[config.mk]
export PLATFORM = ihp-sg13g2
export DESIGN_NAME = icon_bitmap_loader
export DESIGN_NICKNAME = d
export VERILOG_FILES = /design/src/rtl/icon_bitmap_loader.sv
export SDC_FILE = /design/constraint.sdc
export NUM_CORES = 2
export LEC_CHECK = 0
export BUFFER_PORTS_ARGS = -buffer_cell sg13g2_buf_2
export CORE_MARGIN = 17
export CORE_UTILIZATION = 68
export CTS_BUF_LIST = sg13g2_buf_8
export CTS_CLUSTER_SIZE = 4
export DETAILED_ROUTE_END_ITERATION = 10
export GPL_ROUTABILITY_DRIVEN = 1
export PLACE_DENSITY = 0.95
export SETUP_SLACK_MARGIN = 0.05
export SLEW_MARGIN = 25
export SYNTH_ARGS = -nofsm -noshare
export SYNTH_HDL_FRONTEND = slang
export SYNTH_SLANG_ARGS = --single-unit
[constraint.sdc]
create_clock -name clock -period 5.48 [get_ports clock]
set_input_delay 1.096 -clock clock [delete_from_list [all_inputs] [get_ports clock]]
set_output_delay 1.096 -clock clock [all_outputs]
set_load 0.03 [all_outputs]
[src/rtl/icon_bitmap_loader.sv]
// Icon bitmap write path: packs CPU bus words into icon rows and stores them in an
// orientation-banked row RAM, with a registered read port for the renderer.
module icon_bitmap_loader #(
    parameter int unsigned ROWS   = 16,
    parameter int unsigned BPP    = 4,
    parameter int unsigned WORD_W = 32,
    parameter int unsigned BANKS  = 4
) (
    input  logic                       clock,
    input  logic                       reset,
    input  logic                       start,
    input  logic [$clog2(BANKS)-1:0]   start_bank,
    input  logic                       abort,
    input  logic                       wr_valid,
    input  logic [WORD_W-1:0]          wr_data,
    output logic                       wr_ready,
    output logic                       busy,
    output logic                       done,
    input  logic [$clog2(BANKS)-1:0]   rd_bank,
    input  logic [$clog2(ROWS)-1:0]    rd_row,
    output logic [ROWS*BPP-1:0]        rd_data
);

    localparam int unsigned ROW_W = ROWS * BPP;
    localparam int unsigned WPR   = ROW_W / WORD_W;
    localparam int unsigned WW    = (WPR > 1) ? $clog2(WPR) : 1;
    localparam int unsigned BW    = $clog2(BANKS);
    localparam int unsigned RW    = $clog2(ROWS);

    typedef enum logic [1:0] {
        IDLE,
        RECV,
        COMMIT
    } state_t;

    state_t            state;
    state_t            next_state;
    logic [BW-1:0]     bank;
    logic [RW-1:0]     row;
    logic [WW-1:0]     word;
    logic [ROW_W-1:0]  row_buf;
    logic              last_row;
    logic              mem_we;

    // Row storage; not reset, contents survive a loader reset.
    logic [ROW_W-1:0]  mem [BANKS*ROWS];

    assign last_row = (row == RW'(ROWS - 1));
    assign mem_we   = (state == COMMIT) && !abort;

    always_ff @(posedge clock or posedge reset) begin
        if (reset) begin
            state <= IDLE;
        end else begin
            state <= next_state;
        end
    end

    always_comb begin
        next_state = state;
        if (abort) begin
            next_state = IDLE;
        end else begin
            case (state)
                IDLE:    if (start) next_state = RECV;
                RECV:    if (wr_valid && word == WW'(WPR - 1)) next_state = COMMIT;
                COMMIT:  next_state = last_row ? IDLE : RECV;
                default: next_state = IDLE;
            endcase
        end
    end

    always_comb begin
        wr_ready = (state == RECV);
        busy     = (state != IDLE);
        done     = (state == COMMIT) && last_row && !abort;
    end

    // Abort suppresses every datapath update, so a discarded row leaves no trace.
    always_ff @(posedge clock or posedge reset) begin
        if (reset) begin
            bank    <= '0;
            row     <= '0;
            word    <= '0;
            row_buf <= '0;
        end else if (!abort) begin
            case (state)
                IDLE: begin
                    if (start) begin
                        bank <= start_bank;
                        row  <= '0;
                        word <= '0;
                    end
                end
                RECV: begin
                    if (wr_valid) begin
                        for (int unsigned w = 0; w < WPR; w++) begin
                            if (word == WW'(w)) begin
                                row_buf[ROW_W-1-w*WORD_W -: WORD_W] <= wr_data;
                            end
                        end
                        if (word != WW'(WPR - 1)) begin
                            word <= word + WW'(1);
                        end
                    end
                end
                COMMIT: begin
                    word <= '0;
                    if (!last_row) begin
                        row <= row + RW'(1);
                    end
                end
                default: ;
            endcase
        end
    end

    always_ff @(posedge clock) begin
        if (mem_we) begin
            mem[{bank, row}] <= row_buf;
        end
    end

    always_ff @(posedge clock or posedge reset) begin
        if (reset) begin
            rd_data <= '0;
        end else begin
            rd_data <= mem[{rd_bank, rd_row}];
        end
    end

endmodule

# --- Word level (Yosys, flattened, before mapping) ---
# Memories as Yosys holds them, arrays and structs flattened. A register that Yosys moved wholly into a read port is not among the register bits.
# Cells that the tools add are included.
totals:
  register_bits: 73
  ram_bits: 4096
  in_bits: 45
  output_inout_bits: 67
  elab_cells: 48
  mem_count: 1
op_classes:
  add_sub_neg: 2
  eq_ne: 8
  n_mux: 14
  bitwise_logic: 2
  reduce_logical: 15
memory_table:
  columns: ["name", "words", "word_bits", "read_ports", "rd_ports_with_merged_regs", "write_ports", "line_no", "rtl"]
  rows:
  - ["mem", 64, 64, 1, 1, 1, "46", "logic [ROW_W-1:0] mem [BANKS*ROWS];"]
op_table:
  columns: ["op", "n"]
  rows:
  - ["$reduce_and A4 Y1", 4]
  - ["$mux W4", 2]
  - ["$pmux W4 S2", 1]
  - ["$mux W1", 6]
  - ["$mux W2", 3]
  - ["$ne A2 B2 Y1 const B", 3]
  - ["$pmux W2 S3", 1]
  - ["$add A4 B1 Y4 const B", 1]
  - ["$eq A4 B4 Y1 const B", 1]
  - ["$logic_and A1 B1 Y1", 4]
  - ["$reduce_bool A2 Y1", 2]
  - ["$ne A3 B2 Y1 const B", 1]
  - ["$ne A3 B3 Y1 const B", 1]
  - ["$pmux W1 S3", 1]
  - ["$reduce_and A3 Y1", 1]
  - ["$reduce_bool A3 Y1", 1]
  - ["$eq A2 B1 Y1 const B", 1]
  - ["$eq A2 B2 Y1 const B", 1]
  - ["$logic_not A2 Y1", 1]
  - ["$not A1 Y1", 2]
  - ["$reduce_and A2 Y1", 1]
  - ["$add A1 B1 Y1 const B", 1]
  - ["$logic_not A1 Y1", 1]

# --- Longest topological paths before layout ---
depth:
  word_depth: 4
  ltp_mapped: 12
  ltp_nobuf: 5

# --- Worst setup path after synthesis ---
# Ideal clock, no wire load.
synth_path:
  kind: "input -> output"
  start: "in abort"
  end: "out done"
  t_arrival_ns: 1.696
  required_time_ns: 4.384
  slack_ns: 2.688
  path_stages: 7
  path_buffers: 3
  cell_sequence: "buf_8 inv_1 nand4_1 buf_4 or2_1 buf_8 inv_1"
synth_between:
  elab_chain_len: 2
synth_rtl:
  columns: ["item", "line_no", "rtl"]
  rows:
  - ["from (decl)", "13", "input logic abort,"]
  - ["$logic_not A1 Y1", null, null]
  - ["$logic_and A1 B1 Y1", "76", "done = (state == COMMIT) && last_row && !abort;"]
  - ["to (decl)", "18", "output logic done,"]
# Every way passes these cells.

# --- Worst setup path after layout ---
layout_path:
  start: "in abort"
  end: "mem mem[23][1] in the netlist's numbering"
layout_between:
  elab_chain_len: 4
layout_rtl:
  columns: ["item", "line_no", "rtl"]
  rows:
  - ["$logic_not A1 Y1", null, null]
  - ["$logic_and A1 B1 Y1", "49", "assign mem_we = (state == COMMIT) && !abort;"]
  - ["$mux W1", "119", "if (mem_we) begin"]
  - ["$mux W1 (not written as such)", "120", "mem[{bank, row}] <= row_buf;"]
  - ["to (decl)", "46", null]
# Every way passes these cells.

==> flow_summary.json <==
{
  "antenna_found_initial": 12,
  "cp_num_buf_inv": 4,
  "mostFrequentLayoutCells": "mux2_1 (4421), dfrbpq_1 (4233), tiehi (4096)",
  "place.detailed.hpwl_um": 610100,
  "layout_commonest_cell": "mux2_1",
  "post_drt_wl_per_cell_um": 62.46,
  "ant_nets": 0,
  "area_growth_pct": 16.89,
  "multi_input_area_mm2": 0.1303,
  "routed_wl_um": 1134000,
  "cp_data_arrival_time_ps": 4190,
  "worstSetupStartpointType": "input pin",
  "nets": 18150,
  "swShare_pct": 21.15,
  "cp_common_cell": "buf_2",
  "grt_max_degree": 17,
  "crit_fanout": 8,
  "drv_cap": 0,
  "path_clk_slew_ps": 30,
  "postCtsSetupBuffers": 0,
  "drv_fanout": 10,
  "ys_types": 35,
  "drc": 0,
  "yosys-top-cells-area": "dfrbpq_1 (58%), mux2_1 (22%), mux4_1 (12%), buf_8 (2.3%), buf_4 (1.1%)",
  "p_leak_nw": 10510,
  "post-place-ws_ps": 1613,
  "p_per_area_mw_per_mm2": 195.5,
  "fp.dieArea_mm2": 0.5761,
  "io-pin-count": 112,
  "cp_top_family": "simple AND/OR/NAND/NOR gates",
  "relSlewSlack_pct": 35.89,
  "grt_usage_pct": 21.97,
  "core_area_mm2": 0.5229,
  "synth_top_cell_by_area": "dfrbpq_1",
  "gr-total-overflow": 0,
  "cp_slowest_stage_delay_ps": 1240,
  "initial_core_util_pct": 68.35,
  "taps": 0,
  "finalClockSkew_ps": 44.65,
  "drtIter0Drc": 21180,
  "register_area_mm2": 0.2074,
  "clock_latency_ps": 660,
  "vias_per_cell": 8.337,
  "failed_checks": "fanout limit",
  "period_share_pct": 67.12,
  "min_path_type": "register to register",
  "fin_ws_ps": 1802,
  "tightest_slew_ps": 1607,
  "clockBufferDepth": 5,
  "syn-mean-instance-area_um2": 29.88,
  "die_y_um": 759,
  "slew_violations": 0,
  "die_w_um": 759,
  "grt_setup_unrepaired": "no",
  "path_class": "input pin to register",
  "period_needed_ps": 3678,
  "grt_pass1_wl_um": 1396000,
  "final_util_pct": 79.89,
  "setup_viol": 0,
  "ys.warnings.count": 1,
  "clkSinkCount": 4233,
  "cp-end-kind": "register",
  "required_ps": 6000,
  "synthCells": 11960,
  "yosysTopAreaCellShare_pct": 58.02,
  "fmax_mhz": 271.9,
  "p_int_w": 0.06439,
  "hold_violations": 0,
  "run_status": "finished with violations",
  "layout-drive-gt1-share_pct": 10.04,
  "power_frac_comb_pct": 8.4,
  "htree_levels": 8,
  "vias": 151300,
  "post_cts_resized": 0,
  "num_rows": 191,
  "io_buffers": 111,
  "clockRootBuffer": "buf_8",
  "gp_congestion": 0.4967,
  "dr.pass1.iters": 6,
  "crit_slowest_cell": "nor2b_1",
  "cts_tree": "built",
  "finalSetupTns_ps": 0,
  "fillers": 13530,
  "p_sw_w": 0.01728,
  "ys_seq_elements": 4233,
  "yosysSeqAreaShare_pct": 58.02,
  "p_seq_share_pct": 52.8,
  "peakVddDrop_mv": 3.177,
  "cts_made_buffers": 1452,
  "holdBufCountCts": 0,
  "pwr-share-clk_pct": 38.8,
  "cp_cell_sequence": "buf_2 > inv_1 > nand4_1 > nor2b_1 > buf_2 > buf_1 > mux2_1",
  "grt_pass1_vias": 138200,
  "synth.cell_area_mm2": 0.3574
}
-- flip-flops by register name, summed over array words and instances (netlist names) --
name / cells
bank: 2
row_buf: 64
state: 2
mem: 4096
word: 1
rd_data: 64
row: 4
-- cells in the mapped netlist --
master    instances
a21o_1           25
a21oi_1          61
a221oi_1         22
a22oi_1          44
and2_1           10
and4_1            1
buf_1           558
buf_16           39
buf_2           158
buf_4           283
buf_8           352
dfrbpq_1       4233
inv_1            13
inv_2             3
mux2_1         4421
mux4_1         1128
nand2_1         177
nand2_2           8
nand2b_1        104
nand2b_2          1
nand3_1          87
nand3b_1          1
nand4_1          10
nor2_1           32
nor2_2           37
nor2b_1          17
nor2b_2           3
nor3_1           14
nor3_2            2
nor4_1            6
nor4_2            1
o21ai_1          98
or2_1            12
tiehi             1
xnor2_1           1
-- per-layer routing --
metal	up-vias	routed length, µm	global-route usage [%]
Metal1	57230	-	-
Metal2	75440	486900	51.77
Metal3	17570	421200	30.93
Metal4	1086	213000	7.245
Metal5	-	12630	0.4539
-- power groups by stage --
stage | Combinational [W] | Clock (W) | Sequential (W)
CTS | 0.00608 | 0.0304 | 0.0431
global placement | 0.00549 | 0 | 0.0433
global route | 0.00699 | 0.0324 | 0.0431
floorplan | 0.00411 | 0 | 0.0430
detailed placement | 0.00568 | 0 | 0.0434
finish | 0.00682 | 0.0317 | 0.0431
-- logic make-up (layout without fill, tap and decap cells) --
group | count (synthesis) | after routing | share of synthesized area, %
buffers and inverters | 1406 | 3485 | 5.527
AOI/OAI and AO/OA | 250 | 250 | 0.7153
other | 1 | 4110 | 0.002031
DFF | 4233 | 4233 | 58.02
muxes | 5549 | 5549 | 34.47
and+or+nand+nor | 523 | 523 | 1.267
xor gates and xnor gates | 1 | 1 | 0.004061
-- stage by stage --
stage | hold slack (ps) | area (µm²) | power [W] | cells
CTS | 316.1 | 417700 | 0.07954 | 18140
floorplan | 298.5 | 387100 | 0.04715 | 16060
detailed placement | 309.2 | 382600 | 0.04905 | 16650
global placement | 307.5 | 382600 | 0.04884 | 16650
global route | 308.5 | 417800 | 0.08253 | 18150
finish | 314.0 | 417800 | 0.08168 | 18150
-- worst paths after layout --
kind,startpoint,end,slack [ps],depth (start not counted)
hold reg to reg,mem[53][43]$_DFFE_PP_,mem[53][43]$_DFFE_PP_,310,1
min in group asynchronous,reset,rd_data[42]$_DFF_PP0_,1160,2
setup reg to reg,row[2]$_DFFE_PP0P_,mem[23][1]$_DFFE_PP_,1960,6
hold / removal,mem[53][43]$_DFFE_PP_,mem[53][43]$_DFFE_PP_,310,1
max in group asynchronous,reset,row_buf[21]$_DFFE_PP0P_,3080,6
setup / recovery,abort,mem[23][1]$_DFFE_PP_,1800,7
-- final cells by class --
class                   count  share of cell area (%)
flip-flops and latches   4233                   49.63
multi-input cells        6323                   31.19
clock buffers            1487                   8.395
tie cells                4096                   7.115
repair buffers           1980                   3.625
inverters                  16                 0.02215
diodes                     14                 0.01824
clock inverters             2                0.003040
No activity file was read; power rests on OpenSTA's default activity.
